Note: the PDK is modified. The flow below ran on IHP SG13G2 with a modified .lib file, in which the cells' delays, pin capacitances and power were randomly rescaled. The results are therefore not those of the original IHP SG13G2. The other PDK files (.lef, .gds, wire RC) are unchanged.

[config.mk]
export PLATFORM = ihp-sg13g2
export DESIGN_NAME = padlock_multi_flat
export DESIGN_NICKNAME = d
export VERILOG_FILES = /design/src/rtl/padlock_pkg.sv /design/src/rtl/padlock_multi_if.sv /design/src/rtl/padlock_keyenc.sv /design/src/rtl/padlock_multi.sv /design/src/flat_wrapper.sv
export SDC_FILE = /design/constraint.sdc
export NUM_CORES = 1
export LEC_CHECK = 0
export BUFFER_PORTS_ARGS = -buffer_cell sg13g2_buf_2
export CORE_UTILIZATION = 50
export CTS_BUF_LIST = sg13g2_buf_2 sg13g2_buf_4 sg13g2_buf_8
export DETAILED_ROUTE_END_ITERATION = 6
export GPL_TIMING_DRIVEN = 0
export LIB_FILES = /design/modified/sg13g2_stdcell_typ_1p20V_25C.lib
export PLACE_DENSITY = 0.73
export SYNTH_ARGS = -nofsm -noshare
export SYNTH_HDL_FRONTEND = slang
export SYNTH_SLANG_ARGS = --single-unit
export TNS_END_PERCENT = 50
[constraint.sdc]
create_clock -name clk -period 1.1 [get_ports clk]
set_input_delay 0.165 -clock clk [delete_from_list [all_inputs] [get_ports clk]]
set_output_delay 0.165 -clock clk [all_outputs]
set_load 0.02 [all_outputs]
[src/rtl/padlock_pkg.sv]
// Shared types and helpers for the multi-digit padlock.
package padlock_pkg;

  typedef enum logic [1:0] {
    StLocked,
    StOpen,
    StLockout
  } state_e;

  // Bits needed to encode one keypad digit; never narrower than one bit.
  function automatic int unsigned digit_w(int unsigned n_keys);
    return (n_keys > 2) ? $clog2(n_keys) : 1;
  endfunction

  // Code 2,1,3,0 in entry order for the default 4-key, 4-digit geometry.
  localparam logic [7:0] DefaultResetCode = 8'h36;

endpackage

[src/rtl/padlock_multi_if.sv]
// Keypad/actuator bundle between the debounced buttons and the padlock core.
interface padlock_multi_if #(
  parameter int unsigned N_KEYS   = 4,
  parameter int unsigned CODE_LEN = 4
);
  import padlock_pkg::*;

  localparam int unsigned KW = digit_w(N_KEYS);
  localparam int unsigned DW = $clog2(CODE_LEN + 1);

  logic [N_KEYS-1:0]      keys;
  logic                   open;
  logic                   relock;
  logic                   code_wr;
  logic [CODE_LEN*KW-1:0] code_in;
  logic                   lock;
  logic                   locked_out;
  logic [DW-1:0]          digits;

  modport master (
    output keys, open, relock, code_wr, code_in,
    input  lock, locked_out, digits
  );

  modport slave (
    input  keys, open, relock, code_wr, code_in,
    output lock, locked_out, digits
  );

endinterface

[src/rtl/padlock_keyenc.sv]
// Keypad strobe encoder: lowest asserted key index wins.
module padlock_keyenc
  import padlock_pkg::*;
#(
  parameter int unsigned N_KEYS = 4
) (
  input  logic [N_KEYS-1:0]            keys,
  output logic                         valid,
  output logic [digit_w(N_KEYS)-1:0]   digit
);
  localparam int unsigned KW = digit_w(N_KEYS);

  always_comb begin
    valid = |keys;
    digit = '0;
    for (int i = N_KEYS - 1; i >= 0; i--) begin
      if (keys[i]) digit = KW'(i);
    end
  end

endmodule

[src/rtl/padlock_multi.sv]
// Programmable combination padlock with auto-relock timer.
// Optional brute-force lockout is built when PADLOCK_LOCKOUT_EN is defined.
module padlock_multi
  import padlock_pkg::*;
#(
  parameter int unsigned N_KEYS                              = 4,
  parameter int unsigned CODE_LEN                            = 4,
  parameter logic [CODE_LEN*digit_w(N_KEYS)-1:0] RESET_CODE  = DefaultResetCode,
  parameter int unsigned UNLOCK_CYCLES                       = 256,
  parameter int unsigned MAX_FAILS                           = 3,
  parameter int unsigned LOCKOUT_CYCLES                      = 1024
) (
  input logic            clk,
  input logic            reset,
  padlock_multi_if.slave bus
);
  localparam int unsigned KW = digit_w(N_KEYS);
  localparam int unsigned DW = $clog2(CODE_LEN + 1);
  localparam int unsigned BW = CODE_LEN * KW;
`ifdef PADLOCK_LOCKOUT_EN
  localparam int unsigned TMax = (UNLOCK_CYCLES > LOCKOUT_CYCLES) ? UNLOCK_CYCLES
                                                                  : LOCKOUT_CYCLES;
  localparam int unsigned FW   = $clog2(MAX_FAILS + 1);
`else
  localparam int unsigned TMax = UNLOCK_CYCLES;
`endif
  localparam int unsigned TW = (TMax > 1) ? $clog2(TMax) : 1;

  if (N_KEYS < 2 || CODE_LEN < 1 || UNLOCK_CYCLES < 1 || MAX_FAILS < 1 ||
      LOCKOUT_CYCLES < 1) begin : g_param_check
    $error("padlock_multi: illegal parameter value");
  end

  state_e          state_q, state_d;
  logic [BW-1:0]   buf_q, buf_d;
  logic [BW-1:0]   code_q, code_d;
  logic [DW-1:0]   cnt_q, cnt_d;
  logic [TW-1:0]   timer_q, timer_d;
  logic            key_valid;
  logic [KW-1:0]   key_digit;
  logic            match;

  padlock_keyenc #(
    .N_KEYS(N_KEYS)
  ) u_keyenc (
    .keys  (bus.keys),
    .valid (key_valid),
    .digit (key_digit)
  );

  assign match = (cnt_q == DW'(CODE_LEN)) && (buf_q == code_q);

`ifdef PADLOCK_LOCKOUT_EN
  logic [FW-1:0] fails_q, fails_d;
  logic          last_try;

  assign last_try = (fails_q == FW'(MAX_FAILS - 1));

  always_comb begin
    fails_d = fails_q;
    if (state_q == StLocked && bus.open) begin
      fails_d = match ? '0 : fails_q + FW'(1);
    end else if (state_q == StLockout && state_d == StLocked) begin
      fails_d = '0;
    end
  end

  always_ff @(posedge clk) begin
    if (reset) fails_q <= '0;
    else       fails_q <= fails_d;
  end
`endif

  always_ff @(posedge clk) begin
    if (reset) state_q <= StLocked;
    else       state_q <= state_d;
  end

  always_comb begin
    state_d = state_q;
    unique case (state_q)
      StLocked: begin
        if (bus.open && match) begin
          state_d = StOpen;
`ifdef PADLOCK_LOCKOUT_EN
        end else if (bus.open && last_try) begin
          state_d = StLockout;
`endif
        end
      end
      StOpen: begin
        if (bus.relock || timer_q == '0) state_d = StLocked;
      end
`ifdef PADLOCK_LOCKOUT_EN
      StLockout: begin
        if (timer_q == '0) state_d = StLocked;
      end
`endif
      default: state_d = StLocked;
    endcase
  end

  always_comb begin
    bus.lock   = (state_q != StOpen);
    bus.digits = cnt_q;
`ifdef PADLOCK_LOCKOUT_EN
    bus.locked_out = (state_q == StLockout);
`else
    bus.locked_out = 1'b0;
`endif
  end

  // Entry buffer, stored code and the shared unlock/lockout countdown.
  always_comb begin
    buf_d   = buf_q;
    cnt_d   = cnt_q;
    code_d  = code_q;
    timer_d = (timer_q != '0) ? timer_q - TW'(1) : timer_q;
    unique case (state_q)
      StLocked: begin
        // A check consumes the buffer; a key in the same cycle is dropped.
        if (bus.open) begin
          buf_d = '0;
          cnt_d = '0;
        end else if (key_valid) begin
          buf_d = buf_q >> KW;
          buf_d[BW-1 -: KW] = key_digit;
          if (cnt_q != DW'(CODE_LEN)) cnt_d = cnt_q + DW'(1);
        end
        if (state_d == StOpen) timer_d = TW'(UNLOCK_CYCLES - 1);
`ifdef PADLOCK_LOCKOUT_EN
        if (state_d == StLockout) timer_d = TW'(LOCKOUT_CYCLES - 1);
`endif
      end
      StOpen: begin
        if (bus.code_wr) code_d = bus.code_in;
      end
      default: ;
    endcase
  end

  always_ff @(posedge clk) begin
    if (reset) begin
      buf_q   <= '0;
      cnt_q   <= '0;
      code_q  <= RESET_CODE;
      timer_q <= '0;
    end else begin
      buf_q   <= buf_d;
      cnt_q   <= cnt_d;
      code_q  <= code_d;
      timer_q <= timer_d;
    end
  end

endmodule

[src/flat_wrapper.sv]
// flat-port wrapper written by rule: the top's interface ports become plain ports
module padlock_multi_flat import padlock_pkg::*;
#(
  parameter int unsigned N_KEYS                              = 4,
  parameter int unsigned CODE_LEN                            = 4,
  parameter logic [CODE_LEN*digit_w(N_KEYS)-1:0] RESET_CODE  = DefaultResetCode,
  parameter int unsigned UNLOCK_CYCLES                       = 256,
  parameter int unsigned MAX_FAILS                           = 3,
  parameter int unsigned LOCKOUT_CYCLES                      = 1024
)
  (clk, reset, bus_keys, bus_open, bus_relock, bus_code_wr, bus_code_in, bus_lock, bus_locked_out, bus_digits);
  padlock_multi_if #(.N_KEYS(N_KEYS), .CODE_LEN(CODE_LEN)) bus_i ();
  input logic clk;
  input logic reset;
  input wire logic [$bits(bus_i.keys)-1:0] bus_keys;
  input wire logic [$bits(bus_i.open)-1:0] bus_open;
  input wire logic [$bits(bus_i.relock)-1:0] bus_relock;
  input wire logic [$bits(bus_i.code_wr)-1:0] bus_code_wr;
  input wire logic [$bits(bus_i.code_in)-1:0] bus_code_in;
  output wire logic [$bits(bus_i.lock)-1:0] bus_lock;
  output wire logic [$bits(bus_i.locked_out)-1:0] bus_locked_out;
  output wire logic [$bits(bus_i.digits)-1:0] bus_digits;
  assign bus_i.keys = bus_keys;
  assign bus_i.open = bus_open;
  assign bus_i.relock = bus_relock;
  assign bus_i.code_wr = bus_code_wr;
  assign bus_i.code_in = bus_code_in;
  assign bus_lock = bus_i.lock;
  assign bus_locked_out = bus_i.locked_out;
  assign bus_digits = bus_i.digits;
  padlock_multi #(.N_KEYS(N_KEYS), .CODE_LEN(CODE_LEN), .RESET_CODE(RESET_CODE), .UNLOCK_CYCLES(UNLOCK_CYCLES), .MAX_FAILS(MAX_FAILS), .LOCKOUT_CYCLES(LOCKOUT_CYCLES)) u_core (.clk(clk), .reset(reset), .bus(bus_i));
endmodule
[ihp-sg13g2_excerpts/config.mk]
# Excerpt of ihp-sg13g2/config.mk
# The design's config.mk overrides what is set with ?=.
export DONT_USE_CELLS += \
sg13g2_lgcp_1 \
sg13g2_sighold \
sg13g2_slgcp_1 \
sg13g2_dfrbp_2
export MIN_ROUTING_LAYER    ?= Metal2
export MAX_ROUTING_LAYER    ?= Metal5
[ihp-sg13g2_excerpts/tech.lef]
# Excerpt of ihp-sg13g2/lef/sg13g2_tech.lef
LAYER Metal1
  TYPE ROUTING ;
  DIRECTION HORIZONTAL ;
  PITCH 0.42 ;
  WIDTH 0.16 ;
END Metal1
LAYER Metal2
  TYPE ROUTING ;
  DIRECTION VERTICAL ;
  PITCH 0.48 ;
  WIDTH 0.20 ;
END Metal2
LAYER Metal3
  TYPE ROUTING ;
  DIRECTION HORIZONTAL ;
  PITCH 0.42 ;
  WIDTH 0.20 ;
END Metal3
LAYER Metal4
  TYPE ROUTING ;
  DIRECTION VERTICAL ;
  PITCH 0.48 ;
  WIDTH 0.20 ;
END Metal4
LAYER Metal5
  TYPE ROUTING ;
  DIRECTION HORIZONTAL ;
  PITCH 0.42 ;
  WIDTH 0.20 ;
END Metal5
# Excerpt of ihp-sg13g2/lef/sg13g2_stdcell.lef
SITE CoreSite
  CLASS CORE ;
  SIZE 0.48 BY 3.78 ;
END CoreSite
[ihp-sg13g2_excerpts/setRC.tcl]
# Excerpt of ihp-sg13g2/setRC.tcl
# Resistance in kohm and capacitance in pF, per um of wire. Final timing uses extracted values instead.
set_layer_rc -layer Metal2 -resistance 2.53519E-03 -capacitance 1.69121E-04
set_layer_rc -layer Metal3 -resistance 1.54329E-03 -capacitance 1.82832E-04
set_layer_rc -layer Metal4 -resistance 6.31424E-04 -capacitance 1.66454E-04
set_layer_rc -layer Metal5 -resistance 6.84051E-04 -capacitance 8.57431E-05
set_wire_rc -signal -resistance 2.07259E-03 -capacitance 1.73072E-04
set_wire_rc -clock -resistance 2.48603E-03 -capacitance 1.44812E-04
[ihp-sg13g2_excerpts/modified/cells.lib]
/* modified .lib (not the original values) */
/* Excerpt of the modified library that the flow read. Cells: for some kinds of gate, the type with
   the most instances after synthesis of run 1. It also covers part of the worst setup path after
   layout of run 1. Some of that path's arcs have their delay table, with only the index points near
   the path's slews and loads. The other tables are samples, cut to their first index points. Other
   cells, attributes and tables are omitted. */
/* /design/modified/sg13g2_stdcell_typ_1p20V_25C.lib (modified) */
library (sg13g2_stdcell_typ_1p20V_25C) {
  delay_model : table_lookup;
  capacitive_load_unit (1,pf);
  leakage_power_unit : "1pW";
  time_unit : "1ns";
  voltage_unit : "1V";
  input_threshold_pct_fall : 50;
  input_threshold_pct_rise : 50;
  nom_voltage : 1.2;
  output_threshold_pct_fall : 50;
  output_threshold_pct_rise : 50;
  slew_lower_threshold_pct_fall : 20;
  slew_lower_threshold_pct_rise : 20;
  slew_upper_threshold_pct_fall : 80;
  slew_upper_threshold_pct_rise : 80;
  power_lut_template (POWER_7x7ds1) {
    variable_1 : input_transition_time;
    variable_2 : total_output_net_capacitance;
  }
  lu_table_template (TIMING_DELAY_7x7ds1) {
    variable_1 : input_net_transition;
    variable_2 : total_output_net_capacitance;
  }
  power_lut_template (passive_POWER_7x1ds1) {
    variable_1 : input_transition_time;
  }
  cell (sg13g2_a21oi_1) {
    area : 9.072;
    cell_leakage_power : 82.4234;
    pin (Y) {
      direction : "output";
      function : "!((A1*A2)+B1)";
      timing () {
        related_pin : "A1";
        timing_sense : negative_unate;
        timing_type : combinational;
        cell_rise (TIMING_DELAY_7x7ds1) {
          index_1 ("0.0966, 0.174, 0.3294");
          index_2 ("0.001, 0.0234");
          values ( \
            "0.0530329, 0.154148", \
            "0.0633177, 0.17407", \
            "0.0760959, 0.209203" \
          );
        }
      }
      internal_power () {
        related_pin : "B1";
        rise_power (POWER_7x7ds1) {
          index_1 ("0.0186, 0.0966");
          index_2 ("0.001, 0.0234, 0.039");
          values ( \
            "0.00383632, 0.00460174, 0.00453113", \
            "0.00373463, 0.00417602, 0.00425818" \
          );
        }
      }
    }
    pin (A1) {
      direction : "input";
      capacitance : 0.0029235;
      rise_capacitance : 0.00289634;
      fall_capacitance : 0.00295066;
    }
    pin (A2) {
      direction : "input";
      capacitance : 0.00295801;
      rise_capacitance : 0.00300295;
      fall_capacitance : 0.00291307;
    }
    pin (B1) {
      direction : "input";
      capacitance : 0.00279194;
      rise_capacitance : 0.00286034;
      fall_capacitance : 0.00272356;
    }
  }
  cell (sg13g2_and2_1) {
    area : 9.072;
    cell_leakage_power : 167.884;
    pin (X) {
      direction : "output";
      function : "(A*B)";
      timing () {
        related_pin : "A";
        timing_sense : positive_unate;
        timing_type : combinational;
        cell_rise (TIMING_DELAY_7x7ds1) {
          index_1 ("0.0186, 0.0966");
          index_2 ("0.001, 0.0234");
          values ( \
            "0.0669605, 0.136433", \
            "0.0994721, 0.169927" \
          );
        }
      }
    }
    pin (A) {
      direction : "input";
      capacitance : 0.0031782;
      rise_capacitance : 0.00318046;
      fall_capacitance : 0.00317593;
    }
    pin (B) {
      direction : "input";
      capacitance : 0.00317015;
      rise_capacitance : 0.00323687;
      fall_capacitance : 0.00310343;
    }
  }
  cell (sg13g2_buf_1) {
    area : 7.2576;
    cell_leakage_power : 68.3965;
    pin (X) {
      direction : "output";
      function : "A";
    }
    pin (A) {
      direction : "input";
      capacitance : 0.00219549;
      rise_capacitance : 0.00222395;
      fall_capacitance : 0.00216703;
    }
  }
  cell (sg13g2_buf_4) {
    area : 14.5152;
    pin (X) {
      direction : "output";
      function : "A";
      timing () {
        related_pin : "A";
        timing_sense : positive_unate;
        timing_type : combinational;
        cell_fall (TIMING_DELAY_7x7ds1) {
          index_1 ("0.0186, 0.0966");
          index_2 ("0.001, 0.0936");
          values ( \
            "0.0468334, 0.0949845", \
            "0.0748838, 0.123791" \
          );
        }
      }
    }
    pin (A) {
      direction : "input";
      capacitance : 0.00359109;
      rise_capacitance : 0.00374342;
      fall_capacitance : 0.00343876;
    }
  }
  cell (sg13g2_dfrbpq_1) {
    area : 48.9888;
    cell_leakage_power : 362.466;
    pin (Q) {
      direction : "output";
      function : "IQ";
      timing () {
        related_pin : "CLK";
        timing_sense : non_unate;
        timing_type : rising_edge;
        cell_fall (TIMING_DELAY_7x7ds1) {
          index_1 ("0.0186, 0.0966, 0.174");
          index_2 ("0.001, 0.0234");
          values ( \
            "0.120342, 0.163112", \
            "0.149677, 0.192545", \
            "0.169398, 0.212243" \
          );
        }
      }
    }
    pin (CLK) {
      direction : "input";
      capacitance : 0.00268659;
      rise_capacitance : 0.00288027;
      fall_capacitance : 0.00246063;
      internal_power () {
        rise_power (passive_POWER_7x1ds1) {
          index_1 ("0.0186, 0.0966");
          values ( \
            "0.0184482, 0.017803" \
          );
        }
      }
    }
    pin (D) {
      direction : "input";
      capacitance : 0.00137703;
      rise_capacitance : 0.00136724;
      fall_capacitance : 0.00138683;
    }
    pin (RESET_B) {
      direction : "input";
      capacitance : 0.00493406;
      rise_capacitance : 0.00494369;
      fall_capacitance : 0.00492603;
    }
    ff (IQ,IQN) {
      clear : "RESET_B'";
      clocked_on : "CLK";
      next_state : "D";
    }
  }
  cell (sg13g2_inv_1) {
    area : 5.4432;
    cell_leakage_power : 56.7029;
    pin (Y) {
      direction : "output";
      function : "!(A)";
      timing () {
        related_pin : "A";
        timing_sense : negative_unate;
        timing_type : combinational;
        cell_rise (TIMING_DELAY_7x7ds1) {
          index_1 ("0.0186, 0.0966");
          index_2 ("0.001, 0.0234, 0.039");
          values ( \
            "0.0197421, 0.081501, 0.123012", \
            "0.0382401, 0.122284, 0.165448" \
          );
        }
      }
    }
    pin (A) {
      direction : "input";
      capacitance : 0.00326889;
      rise_capacitance : 0.00332789;
      fall_capacitance : 0.00320991;
    }
  }
  cell (sg13g2_mux2_1) {
    area : 18.144;
    cell_leakage_power : 152.73;
    pin (X) {
      direction : "output";
      function : "(!S*A0)+(S*A1)";
      timing () {
        related_pin : "A0";
        timing_sense : positive_unate;
        timing_type : combinational;
        cell_rise (TIMING_DELAY_7x7ds1) {
          index_1 ("0.0186, 0.0966");
          index_2 ("0.001, 0.0234, 0.039");
          values ( \
            "0.0956479, 0.181146, 0.234887", \
            "0.138643, 0.224544, 0.278402" \
          );
        }
      }
    }
    pin (A0) {
      direction : "input";
      capacitance : 0.0035313;
      rise_capacitance : 0.00358522;
      fall_capacitance : 0.00347736;
    }
    pin (A1) {
      direction : "input";
      capacitance : 0.00366345;
      rise_capacitance : 0.00371716;
      fall_capacitance : 0.00360975;
    }
    pin (S) {
      direction : "input";
      capacitance : 0.00641389;
      rise_capacitance : 0.00647267;
      fall_capacitance : 0.00635512;
    }
  }
  cell (sg13g2_nand2_1) {
    area : 7.2576;
    cell_leakage_power : 61.7467;
    pin (Y) {
      direction : "output";
      function : "!(A*B)";
      internal_power () {
        related_pin : "B";
        rise_power (POWER_7x7ds1) {
          index_1 ("0.0186, 0.0966");
          index_2 ("0.001, 0.0234");
          values ( \
            "0.00210997, 0.00226955", \
            "0.00194495, 0.00212231" \
          );
        }
      }
    }
    pin (A) {
      direction : "input";
      capacitance : 0.00334768;
      rise_capacitance : 0.00339606;
      fall_capacitance : 0.0032993;
    }
    pin (B) {
      direction : "input";
      capacitance : 0.00345462;
      rise_capacitance : 0.00359139;
      fall_capacitance : 0.00331783;
    }
  }
  cell (sg13g2_nand4_1) {
    area : 10.8864;
    pin (Y) {
      direction : "output";
      function : "!(A*B*C*D)";
      timing () {
        related_pin : "C";
        timing_sense : negative_unate;
        timing_type : combinational;
        cell_fall (TIMING_DELAY_7x7ds1) {
          index_1 ("0.0186, 0.0966, 0.174, 0.3294");
          index_2 ("0.001, 0.0234");
          values ( \
            "0.0958195, 0.311108", \
            "0.126856, 0.347393", \
            "0.148543, 0.378936", \
            "0.180577, 0.435589" \
          );
        }
      }
    }
    pin (A) {
      direction : "input";
      capacitance : 0.00333039;
      rise_capacitance : 0.00336687;
      fall_capacitance : 0.00329391;
    }
    pin (B) {
      direction : "input";
      capacitance : 0.00349199;
      rise_capacitance : 0.0036041;
      fall_capacitance : 0.00337988;
    }
    pin (C) {
      direction : "input";
      capacitance : 0.00351372;
      rise_capacitance : 0.00364057;
      fall_capacitance : 0.00338688;
    }
    pin (D) {
      direction : "input";
      capacitance : 0.00347923;
      rise_capacitance : 0.00362067;
      fall_capacitance : 0.00333781;
    }
  }
  cell (sg13g2_nor2_1) {
    area : 7.2576;
    cell_leakage_power : 52.2418;
    pin (Y) {
      direction : "output";
      function : "!(A+B)";
      timing () {
        related_pin : "A";
        timing_sense : negative_unate;
        timing_type : combinational;
        cell_rise (TIMING_DELAY_7x7ds1) {
          index_1 ("0.0186, 0.0966, 0.174");
          index_2 ("0.001, 0.0234");
          values ( \
            "0.0356557, 0.146979", \
            "0.055769, 0.173434", \
            "0.0666978, 0.196517" \
          );
        }
      }
    }
    pin (A) {
      direction : "input";
      capacitance : 0.00258458;
      rise_capacitance : 0.00256035;
      fall_capacitance : 0.0026088;
    }
    pin (B) {
      direction : "input";
      capacitance : 0.0024812;
      rise_capacitance : 0.00254385;
      fall_capacitance : 0.00241854;
    }
  }
  cell (sg13g2_o21ai_1) {
    area : 9.072;
    cell_leakage_power : 155.767;
    pin (Y) {
      direction : "output";
      function : "!((A1+A2)*B1)";
      timing () {
        related_pin : "A1";
        timing_sense : negative_unate;
        timing_type : combinational;
        cell_rise (TIMING_DELAY_7x7ds1) {
          index_1 ("0.0186, 0.0966");
          index_2 ("0.001, 0.0234");
          values ( \
            "0.0507995, 0.169957", \
            "0.0724647, 0.194584" \
          );
        }
      }
    }
    pin (A1) {
      direction : "input";
      capacitance : 0.00354013;
      rise_capacitance : 0.00363739;
      fall_capacitance : 0.00344287;
    }
    pin (A2) {
      direction : "input";
      capacitance : 0.00350763;
      rise_capacitance : 0.00370392;
      fall_capacitance : 0.00331134;
    }
    pin (B1) {
      direction : "input";
      capacitance : 0.00337011;
      rise_capacitance : 0.0034646;
      fall_capacitance : 0.00327562;
    }
  }
  cell (sg13g2_or2_1) {
    area : 9.072;
    cell_leakage_power : 147.066;
    pin (X) {
      direction : "output";
      function : "(A+B)";
      timing () {
        related_pin : "A";
        timing_sense : positive_unate;
        timing_type : combinational;
        cell_rise (TIMING_DELAY_7x7ds1) {
          index_1 ("0.0186, 0.0966");
          index_2 ("0.001, 0.0234, 0.039");
          values ( \
            "0.045657, 0.0990962, 0.134277", \
            "0.0757596, 0.129623, 0.164846" \
          );
        }
      }
    }
    pin (A) {
      direction : "input";
      capacitance : 0.00316;
      rise_capacitance : 0.0031479;
      fall_capacitance : 0.00317208;
    }
    pin (B) {
      direction : "input";
      capacitance : 0.00294031;
      rise_capacitance : 0.00300667;
      fall_capacitance : 0.00287395;
    }
  }
  cell (sg13g2_tiehi) {
    area : 7.2576;
    cell_leakage_power : 48.7755;
    pin (L_HI) {
      direction : "output";
      function : "1";
    }
  }
  cell (sg13g2_xor2_1) {
    area : 14.5152;
    cell_leakage_power : 125.676;
    pin (X) {
      direction : "output";
      function : "(A^B)";
      timing () {
        related_pin : "A";
        timing_sense : non_unate;
        timing_type : combinational;
        cell_rise (TIMING_DELAY_7x7ds1) {
          index_1 ("0.0186, 0.0966");
          index_2 ("0.001, 0.0234, 0.039");
          values ( \
            "0.0505045, 0.163974, 0.241688", \
            "0.0751121, 0.19244, 0.270407" \
          );
        }
      }
    }
    pin (A) {
      direction : "input";
      capacitance : 0.00494093;
      rise_capacitance : 0.00499974;
      fall_capacitance : 0.00488212;
    }
    pin (B) {
      direction : "input";
      capacitance : 0.00441662;
      rise_capacitance : 0.00448642;
      fall_capacitance : 0.00434683;
    }
  }
}
Results with the modified .lib:
# Use of the excerpt's cells after synthesis of run 1
[synth_cells_by_type]
columns = ["cell_type", "n", "total_area_um2"]
rows = [
  ["dfrbpq_1", 28, 1371.7],
  ["nand2_1", 20, 145.2],
  ["a21oi_1", 17, 154.2],
  ["o21ai_1", 14, 127.0],
  ["xor2_1", 9, 130.6],
  ["mux2_1", 6, 108.9],
  ["nor2_1", 6, 43.5],
  ["or2_1", 5, 45.4],
  ["inv_1", 5, 27.2],
  ["buf_1", 4, 29.0],
  ["buf_4", 1, 14.5],
  ["nand4_1", 1, 10.9],
  ["and2_1", 1, 9.1],
  ["tiehi", 1, 7.3],
  ["types not in the excerpt (13)", 31, 326.6],
  ["all cells", 149, 2551.0],
]

# Cell delays on the worst setup path of the routed design of run 1
# With extracted wires. A load is pins plus wire; the timer also models wire resistance, so a delay can differ from the table's value at that load.
[layout_path_start]
path_type = "flip-flop to flip-flop"
launch_clock_arrival_ns = 0.1398
[layout_arcs]
columns = ["cell_type", "pins", "edges", "input_wire_delay_ns", "in_slew_ns", "load_pF", "cell_delay_ns"]
rows = [
  ["dfrbpq_1", "CLK to Q", "rise to fall", 0.0000, 0.0338, 0.0164, 0.1554],
  ["buf_4", "A to X", "fall to fall", 0.0001, 0.0455, 0.0126, 0.0626],
  ["buf_1", "A to X", "fall to fall", 0.0001, 0.0189, 0.0362, 0.1021],
  ["a21oi_1", "B1 to Y", "fall to rise", 0.0005, 0.0880, 0.0118, 0.0993],
  ["buf_1", "A to X", "rise to rise", 0.0002, 0.0921, 0.0397, 0.1442],
  ["nand4_1", "C to Y", "rise to fall", 0.0006, 0.1251, 0.0043, 0.1674],
  ["a21oi_1", "A1 to Y", "fall to rise", 0.0000, 0.1144, 0.0043, 0.0707],
]
[layout_path_end]
arrival_time_ns = 0.9432
t_required_ns = 1.1493
path_slack_ns = 0.2062

Results with the modified .lib:
==> results of run 1 <==
[critical path, stage by stage, from the launching register on]
cell	delay, ns
dfrbpq_1	0.16
buf_4	0.06
buf_1	0.10
a21oi_1	0.10
buf_1	0.14
nand4_1	0.17
a21oi_1	0.07
[path summary, 6_finish.rpt]
path / from / endpoint
min: bus_code_in[0] / u_core.code_q[0]$_SDFFE_PP0P_
max: u_core.state_q[0]$_SDFF_PP0_ / u_core.bus.digits[2]$_SDFFE_PP0P_
min reg2reg: u_core.buf_q[1]$_SDFFE_PP0P_ / u_core.buf_q[1]$_SDFFE_PP0P_
max reg2reg: u_core.state_q[0]$_SDFF_PP0_ / u_core.bus.digits[2]$_SDFFE_PP0P_
[cells in the final DEF, fill, tap and decap left out]
| cell | Yosys | layout |
|---|---|---|
| a21o_1 | 2 | 2 |
| a21oi_1 | 17 | 17 |
| and2_1 | 1 | 1 |
| buf_1 | 4 | 10 |
| buf_2 | 2 | 21 |
| buf_4 | 1 | 6 |
| dfrbpq_1 | 28 | 28 |
| inv_1 | 5 | 5 |
| mux2_1 | 6 | 6 |
| nand2_1 | 20 | 20 |
| nand2_2 | 1 | 1 |
| nand2b_1 | 4 | 4 |
| nand3_1 | 7 | 7 |
| nand3b_1 | 1 | 1 |
| nand4_1 | 1 | 1 |
| nor2_1 | 6 | 6 |
| nor2b_1 | 4 | 4 |
| nor3_1 | 2 | 2 |
| nor4_1 | 3 | 3 |
| nor4_2 | 1 | 1 |
| o21ai_1 | 14 | 14 |
| or2_1 | 5 | 5 |
| or4_1 | 1 | 1 |
| tiehi | 1 | 28 |
| tielo | 1 | 1 |
| xnor2_1 | 2 | 2 |
| xor2_1 | 9 | 9 |
[flip-flops by register name (all words and copies together), names as in the netlist]
| name | flops |
|---|---|
| u_core.state_q | 1 |
| u_core.buf_q | 8 |
| u_core.timer_q | 8 |
| u_core.code_q | 8 |
| u_core.bus.digits | 3 |
[cells by family after synthesis]
family / share of synthesized area (%)
AO/OA/AOI/OAI: 12.0
XOR/XNOR: 6.26
buffers and inverters: 3.49
flip-flops: 53.8
multiplexers: 4.27
other: 0.569
AND/OR/NAND/NOR: 19.6
[cell usage after synthesis, drive strengths merged]
master   n
and2     1
mux2     6
tielo    1
a21oi   17
nand3b   1
nand4    1
a21o     2
nand3    7
xnor2    2
xor2     9
o21ai   14
buf      7
dfrbpq  28
nor4     4
tiehi    1
nand2b   4
or4      1
nand2   21
or2      5
nor2b    4
inv      5
nor3     2
nor2     6
[per-layer routing]
metal	track usage (%)	vias up	wire length, um
Metal1	-	610	-
Metal2	14.4	474	2380
Metal3	8.44	22	1790
Metal4	0	0	61
Metal5	0	-	0
[layout make-up]
class | count | area [um^2] | share of cell area [%]
flip-flops and latches | 28 | 1370 | 45.2
multi-input cells | 107 | 1080 | 35.4
repair buffers | 25 | 216 | 7.11
tie cells | 29 | 210 | 6.93
clock buffers | 5 | 72.6 | 2.39
plain buffers | 7 | 61.7 | 2.03
inverters | 5 | 27.2 | 0.897
[per-stage QoR]
step           total power, mW  area (um^2)  hold slack (ns)
2_1_floorplan             2.86         2750            0.229
3_3_place_gp              2.93         2920            0.237
3_5_place_dp              2.96         2960            0.243
4_1_cts                   3.42         3040            0.167
5_1_grt                   3.50         3040            0.166
6_report                  3.42         3040            0.168
[power by group through the flow]
stage	Sequential (mW)	Combinational [mW]	Clock [mW]
finish	2.53	0.407	0.480
global route	2.54	0.448	0.515
CTS	2.53	0.408	0.485
detailed placement	2.55	0.406	0
global placement	2.55	0.382	0
floorplan	2.54	0.319	0
==> impl_metrics.tcl, run 1 <==
set metrics [dict create \
    clk_pin_slew_worst_paths_ns 0.04 \
    die_width_um 106 \
    cts_resized 0 \
    dp_slack_ns 0.129 \
    nNetsFinal 225 \
    synth.top_cell.area_share_pct 53.8 \
    ant_nets 0 \
    cp.required_ns 1.15 \
    synth.distinct_cells 27 \
    wl_um 4230 \
    clockRootBuffer "buf_4" \
    cts.sinks 28 \
    yosysWarningCount 1 \
    slew_violations 0 \
    routed-via-count 1106 \
    endpoint_kind "register" \
    coreArea_um2 4830 \
    post_drt_wl_per_cell_um 20.5 \
    ys_seq_area_share_pct 53.8 \
    gp_congestion 0.512 \
    numPlacedInstances 201 \
    antenna-diode-count 0 \
    tritoncts "done" \
    cts_setup_buffers 0 \
    fanout_violations 0 \
    antenna_found_initial 0 \
    power_density_nw_per_um2 1130 \
    rows 18 \
    power_frac_seq_pct 74.0 \
    grt_max_degree 9 \
    areaGrowthSynthToFinish_pct 19.0 \
    rr_worst_depth 6 \
    tapCellCount 0 \
    vias_per_cell 5.37 \
    synth.area.top_cells "dfrbpq_1, a21oi_1, nand2_1, xor2_1, o21ai_1" \
    setup_violations 0 \
    post-route-drc-count 0 \
    criticalPathCategory "reg -> reg" \
    grt_pass1_vias 1151 \
    yosysTopAreaCell "dfrbpq_1" \
    track_usage_pct 5.53 \
    die-area_um2 11300 \
    min_path_cells 3 \
    ys_seq_elements 28 \
    drive_gt1_share_pct 14.1 \
    cap_violations 0 \
    rsz0062_at_grt "false" \
    firstDrtPassIters 4 \
    die_y_um 106 \
    hold_viol 0 \
    finalCritPeriodShare_pct 81.3 \
    arrival_ns 0.94 \
    combPwrFrac_pct 11.9 \
    io_pins 22 \
    drt_iter0_drc 50 \
    crit_path_max_fanout 8 \
    portBuffers 19 \
    post-dp-hpwl_um 3390 \
    p_int_mw 2.98 \
    synth_area_per_cell_um2 17.1 \
    swShare_pct 12.9 \
    clkLatencyLatePin_ns 0.14 \
    fin_cells 206 \
    rrSetupSlack_ns 0.21 \
    worst_pin_slew_ns 0.217 \
    p_leak_nw 100 \
    hold_buffers 0 \
    p_clk_share_pct 14.0 \
    tns_ns 0 \
    hold_class "in -> reg" \
    max_slew_margin_pct 91.3 \
    post-route-min-period_ns 0.894 \
    htreeDepth 2 \
    status "finished, final reports clean" \
    max_freq_ghz 1.12 \
    vdd_ir_drop_max_mv 8.73 \
    synthesis.area_um2 2550 \
    synth_cells 149 \
    cp-start-kind "register" \
    post-route-util_pct 62.8 \
    cts_buffer_depth 2 \
    cts_buffers 5 \
    p_sw_mw 0.439 \
    grt_pass1_wl_um 6810 \
    skew_ns 0.00324 \
    fin_ws_ns 0.206 \
    grt.overflow.total 0 \
    initial_utilization_pct 52.8 \
    nFillCells 260 \
]
(Power assumes the default switching activity.)
==> run 2, diff against run 1 <==
--- a/config.mk
+++ b/config.mk
@@ -5,13 +5,14 @@
 export SDC_FILE = /design/constraint.sdc
 export NUM_CORES = 1
 export LEC_CHECK = 0
+export ABC_AREA = 1
 export BUFFER_PORTS_ARGS = -buffer_cell sg13g2_buf_2
 export CORE_UTILIZATION = 50
 export CTS_BUF_LIST = sg13g2_buf_2 sg13g2_buf_4 sg13g2_buf_8
 export DETAILED_ROUTE_END_ITERATION = 6
 export GPL_TIMING_DRIVEN = 0
 export LIB_FILES = /design/modified/sg13g2_stdcell_typ_1p20V_25C.lib
-export PLACE_DENSITY = 0.73
+export PLACE_DENSITY = 0.72
 export SYNTH_ARGS = -nofsm -noshare
 export SYNTH_HDL_FRONTEND = slang
 export SYNTH_SLANG_ARGS = --single-unit
==> constraint.sdc (replaced) <==
create_clock -name clk -period 0.9 [get_ports clk]
set_input_delay 0.135 -clock clk [delete_from_list [all_inputs] [get_ports clk]]
set_output_delay 0.135 -clock clk [all_outputs]
set_load 0.02 [all_outputs]
Results with the modified .lib:
==> impl_metrics.tcl, run 2 <==
set metrics [dict create \
    status "finished, final reports clean" \
    grt_pass1_wl_um 7440 \
    firstDrtPassIters 4 \
    cts_buffer_depth 2 \
    power_density_nw_per_um2 1360 \
    hold_viol 0 \
    fin_cells 253 \
    p_leak_nw 105 \
    post-route-min-period_ns 0.827 \
    final_common_cell "nor2_1" \
    arrival_ns 0.88 \
    track_usage_pct 5.66 \
    cp.required_ns 0.96 \
    drt_iter0_drc 41 \
    die_width_um 110 \
    whs_ns 0.140 \
    cap_violations 0 \
    slew_violations 0 \
    vdd_ir_drop_max_mv 8.15 \
    cp-start-kind "register" \
    grt_max_degree 9 \
    yosysMostFrequentCell "nor2_1" \
    p_sw_mw 0.676 \
    clk_pin_slew_worst_paths_ns 0.04 \
    crit_path_max_fanout 8 \
    clkLatencyLatePin_ns 0.14 \
    max_slew_margin_pct 89.1 \
    tritoncts "done" \
    critical_path.endpoint "u_core.timer_q[0]$_SDFF_PP0_" \
    hold_class "in -> reg" \
    fin_ws_ns 0.0734 \
    vias_per_cell 4.93 \
    max_freq_ghz 1.21 \
    areaGrowthSynthToFinish_pct 19.0 \
    die-area_um2 12000 \
    post-dp-hpwl_um 3590 \
    power_mw 4.50 \
    fanout_violations 0 \
    finalCritPeriodShare_pct 91.8 \
    p_int_mw 3.82 \
    synthesis.area_um2 2780 \
    initial_utilization_pct 52.3 \
    swShare_pct 15.0 \
    synth.top_cell.area_share_pct 49.4 \
    tapCellCount 0 \
    synth_cells 193 \
    rr_worst_depth 7 \
    post_drt_wl_per_cell_um 17.8 \
    tns_ns 0 \
    power_frac_seq_pct 70.6 \
    ys_seq_area_share_pct 49.4 \
    htreeDepth 2 \
    grt_pass1_vias 1296 \
    postLayoutCellArea_um2 3300 \
    endpoint_kind "register" \
    clockRootBuffer "buf_4" \
    ant_nets 0 \
    skew_ns 0.00182 \
    worst_pin_slew_ns 0.272 \
    ys_top_cells_by_count "nor2_1, dfrbpq_1, inv_1" \
    synth.area.top_cells "dfrbpq_1, nor2_1, a21oi_1, inv_1, o21ai_1" \
    r2r_end "u_core.timer_q[0]$_SDFF_PP0_" \
    final_cell_mix "nor2_1, inv_1, dfrbpq_1, tiehi, buf_2" \
    synth_area_per_cell_um2 14.4 \
    rrSetupSlack_ns 0.07 \
    combPwrFrac_pct 16.5 \
    cts.sinks 28 \
    coreArea_um2 5310 \
    post-route-util_pct 62.2 \
    routed-via-count 1247 \
    p_clk_share_pct 12.9 \
    synthFlopType "dfrbpq_1" \
    setup_violations 0 \
    regToRegStartpoint "u_core.timer_q[0]$_SDFF_PP0_" \
    synth.distinct_cells 21 \
    numPlacedInstances 244 \
    cts_buffers 5 \
    post-route-drc-count 0 \
    die_y_um 110 \
    portBuffers 19 \
    crit_start "u_core.timer_q[0]$_SDFF_PP0_" \
    rows 19 \
    yosysTopAreaCell "dfrbpq_1" \
    place_area_um2 3180 \
    gp_congestion 0.513 \
    wl_um 4520 \
    antenna-diode-count 0 \
    yosysWarningCount 1 \
    nNetsFinal 272 \
    drive_gt1_share_pct 14.6 \
    ys_seq_elements 28 \
    io_pins 22 \
    criticalPathCategory "reg -> reg" \
    dp_slack_ns 0.00554 \
    antenna_found_initial 0 \
    grt.overflow.total 0 \
    top_regs "u_core.buf_q (8), u_core.code_q (8), u_core.timer_q (8)" \
]
-- run 2: changes by cell type after synthesis, moves of 4 or more --
cell	previous run	this run
a21oi_1	17	21
nand3_1	7	0
a22oi_1	0	4
or2_1	5	1
nand2_1	20	3
nor2b_1	4	11
inv_1	5	28
nor3_1	2	14
nor2_1	6	42
xor2_1	9	5
mux2_1	6	0
nand2b_1	4	0
-- run 2: timing repair --
item | in CTS | in global routing
setup endpoints to repair | 1 | 9
gates cloned | 0 | 0
hold buffers | 0 | 0
setup buffers | 0 | 4
pin swaps | 1 | 4
resized for setup | 0 | 5
-- run 2: how the worst min path moves through the flow --
stage,from,slack [ns],endpoint,cells past startpoint
5_1_grt,bus_code_in[5],0.13,u_core.code_q[5]$_SDFFE_PP1P_,3
4_1_cts,bus_code_in[1],0.13,u_core.code_q[1]$_SDFFE_PP1P_,3
2_1_floorplan,u_core.code_q[3]$_SDFFE_PP0P_,0.21,u_core.code_q[3]$_SDFFE_PP0P_,2
6_report,bus_code_in[5],0.14,u_core.code_q[5]$_SDFFE_PP1P_,3
3_5_place_dp,u_core.code_q[3]$_SDFFE_PP0P_,0.23,u_core.code_q[3]$_SDFFE_PP0P_,2
3_3_place_gp,u_core.code_q[3]$_SDFFE_PP0P_,0.23,u_core.code_q[3]$_SDFFE_PP0P_,2
-- run 2: cell families after synthesis --
| family | after synthesis | synth area share, % |
|---|---|---|
| compound gates | 41 | 13.7 |
| xor+xnor | 10 | 5.23 |
| buf+inv | 31 | 6.27 |
| flops | 28 | 49.4 |
| other cells | 2 | 0.523 |
| simple gates | 81 | 24.9 |
-- run 2: metal layers --
layer / part of all wire, % / GRT usage, % / wire length, um
Metal5: 0 / 0 / 0
Metal4: 1.6 / 0 / 71
Metal3: 40 / 8.02 / 1830
Metal2: 58 / 15.7 / 2610
-- run 2: power by group through the flow --
stage / clock, mW / combinational (mW) / sequential, mW
2_1_floorplan: 0 / 0.512 / 3.19
3_3_place_gp: 0 / 0.629 / 3.20
3_5_place_dp: 0 / 0.670 / 3.20
4_1_cts: 0.603 / 0.674 / 3.17
5_1_grt: 0.648 / 0.840 / 3.18
6_report: 0.581 / 0.742 / 3.18
-- run 2: cell type report --
type                            count  area (um^2)
Fill cell                         332         2010
Sequential cell                    28         1370
Multi-Input combinational cell    132         1230
Timing Repair Buffer               28          241
Tie cell                           29          210
Inverter                           28          152
Clock buffer                        5         72.6
Buffer                              3         21.8
-- run 2: critical path, stage by stage (launching register included) --
cell and delay, ns:
dfrbpq_1 0.17, nor3_2 0.11, nand2_2 0.09, nor4_2 0.14, buf_2 0.11, a21oi_1 0.05, nor2_1 0.05, nor2b_1 0.03
==> run 3, diff against run 2 <==
--- a/config.mk
+++ b/config.mk
@@ -8,9 +8,9 @@
 export ABC_AREA = 1
 export BUFFER_PORTS_ARGS = -buffer_cell sg13g2_buf_2
 export CORE_UTILIZATION = 50
-export CTS_BUF_LIST = sg13g2_buf_2 sg13g2_buf_4 sg13g2_buf_8
+export CTS_BUF_LIST = sg13g2_buf_8
 export DETAILED_ROUTE_END_ITERATION = 6
-export GPL_TIMING_DRIVEN = 0
+export GPL_TIMING_DRIVEN = 1
 export LIB_FILES = /design/modified/sg13g2_stdcell_typ_1p20V_25C.lib
 export PLACE_DENSITY = 0.72
 export SYNTH_ARGS = -nofsm -noshare
Results with the modified .lib:
==> impl_metrics.tcl, run 3 (synthesis results as in run 2) <==
set metrics [dict create \
    status "finished, final reports clean" \
    dr.max_layer_used "Metal4" \
    hold_viol 0 \
    nNetsFinal 274 \
    arrival_ns 0.84 \
    routed-via-count 1286 \
    wl_metal2_um 2740 \
    whs_ns 0.178 \
    gp_congestion 0.517 \
    grt_pass1_vias 1344 \
    cts_buffers 5 \
    areaGrowthSynthToFinish_pct 21.3 \
    criticalPathCategory "reg -> reg" \
    initial_utilization_pct 52.3 \
    htreeDepth 2 \
    cp-start-kind "register" \
    max_slew_margin_pct 87.8 \
    post-dp-hpwl_um 3750 \
    cap_violations 0 \
    fin_cells 255 \
    track_usage_pct 6.01 \
    post_drt_wl_per_cell_um 18.1 \
    tritoncts "done" \
    holdPathEnd "u_core.code_q[5]$_SDFFE_PP1P_" \
    post-route-util_pct 63.4 \
    max_freq_ghz 1.21 \
    numPlacedInstances 247 \
    clockRootBuffer "buf_8" \
    post-route-drc-count 0 \
    cp_slowest_stage_delay_ns 0.14 \
    final_common_cell "nor2_1" \
    vias_per_cell 5.04 \
    die_width_um 110 \
    rsz0062_at_grt "false" \
    power_density_nw_per_um2 1450 \
    die_y_um 110 \
    ant_nets 0 \
    cts_buffer_depth 2 \
    grt.overflow.total 0 \
    cts.sinks 28 \
    firstDrtPassIters 4 \
    drive_gt1_share_pct 14.1 \
    grt_pass1_wl_um 8040 \
    clk_pin_slew_worst_paths_ns 0.02 \
    fanout_violations 0 \
    power_mw 4.88 \
    antenna_found_initial 0 \
    clkLatencyLatePin_ns 0.10 \
    regToRegStartpoint "u_core.timer_q[2]$_SDFF_PP0_" \
    slowest_stage "dfrbpq_1" \
    critical_path_buf_inv_count 1 \
    endpoint_kind "register" \
    wl_um 4620 \
    grt_max_degree 9 \
    crit_family "simple AND/OR/NAND/NOR gates" \
    finalCritPeriodShare_pct 91.5 \
    worstPathCellList "nor3_2 -> nand2_2 -> nor4_2 -> buf_2 -> a21oi_1 -> nor2_1 -> nor2b_1" \
    p_leak_nw 108 \
    hold_buffers 0 \
    r2r_end "u_core.state_q[0]$_SDFF_PP0_" \
    metal4_length_um 50 \
    crit_path_max_fanout 8 \
    hold_start "bus_code_in[5]" \
    worst_pin_slew_ns 0.307 \
    coreArea_um2 5310 \
    cp.required_ns 0.91 \
    rr_worst_depth 7 \
    portBuffers 20 \
    rrSetupSlack_ns 0.08 \
    tapCellCount 0 \
    drt_iter0_drc 69 \
    slew_violations 0 \
    post-route-min-period_ns 0.823 \
    min_path_cells 3 \
    vdd_ir_drop_max_mv 7.14 \
    rows 19 \
    skew_ns 0.00121 \
    final_cell_mix "nor2_1, inv_1, tiehi, dfrbpq_1" \
    antenna-diode-count 0 \
    setup_violations 0 \
    io_pins 22 \
    top_regs "u_core.buf_q (8), u_core.code_q (8), u_core.timer_q (8)" \
    hold_class "in -> reg" \
    metal3RoutedLength_um 1830 \
    die-area_um2 12000 \
]
-- run 3: cell count changes in the layout (fill, tap and decap cells not counted), sizes merged --
| cell | previous run | this run |
|---|---|---|
| buf | 36 | 38 |
-- run 3: final cells by class --
type                    instances  area [um^2]
inverters                      28          152
clock buffers                   5          118
tie cells                      29          210
fillers                       300         1940
multi-input cells             132         1220
repair buffers                 33          294
flip-flops and latches         28         1370
-- run 3: worst reg2reg max path, stage delays in order (launching register included) --
cell and delay (ns):
dfrbpq_1 0.14, nor3_2 0.12, nand2_2 0.10, nor4_2 0.13, buf_2 0.11, a21oi_1 0.05
nor2_1 0.05, nor2b_1 0.03
-- run 3: worst max path at each step --
stage / from / endpoint / depth (start not counted)
global placement: bus_open / u_core.state_q[0]$_SDFF_PP0_ / 9
CTS: u_core.state_q[0]$_SDFF_PP0_ / u_core.state_q[0]$_SDFF_PP0_ / 7
finish: u_core.timer_q[2]$_SDFF_PP0_ / u_core.state_q[0]$_SDFF_PP0_ / 7
floorplan: u_core.timer_q[0]$_SDFF_PP0_ / u_core.state_q[0]$_SDFF_PP0_ / 6
detailed placement: bus_open / u_core.state_q[0]$_SDFF_PP0_ / 9
global route: u_core.bus.digits[1]$_SDFFE_PP0P_ / u_core.bus.digits[2]$_SDFFE_PP0P_ / 9
-- run 3: through the flow --
stage               TNS [ns]  setup slack [ns]  cell area [um^2]
finish                     0            0.0765              3370
global route               0          0.000387              3370
CTS                        0            0.0396              3320
global placement           0            0.0455              3210
floorplan                  0             0.109              2970
detailed placement  -0.00129          -0.00129              3210
-- run 3: metal layers --
layer   vias up  GRT usage (%)
Metal5        -              0
Metal2      539           17.1
Metal4        0              0
Metal3        6           8.17
Metal1      741              -
-- run 3: power by group --
group	internal [mW]	total, mW	switching [mW]
registers	3.11	3.18	0.0703
logic	0.405	0.769	0.364
clock network	0.669	0.937	0.267
total	4.18	4.88	0.701
-- run 3: timing repair --
item | CTS | global route
setup buffers | 0 | 3
resized for setup | 0 | 2
endpoints found under the setup margin | 0 | 9
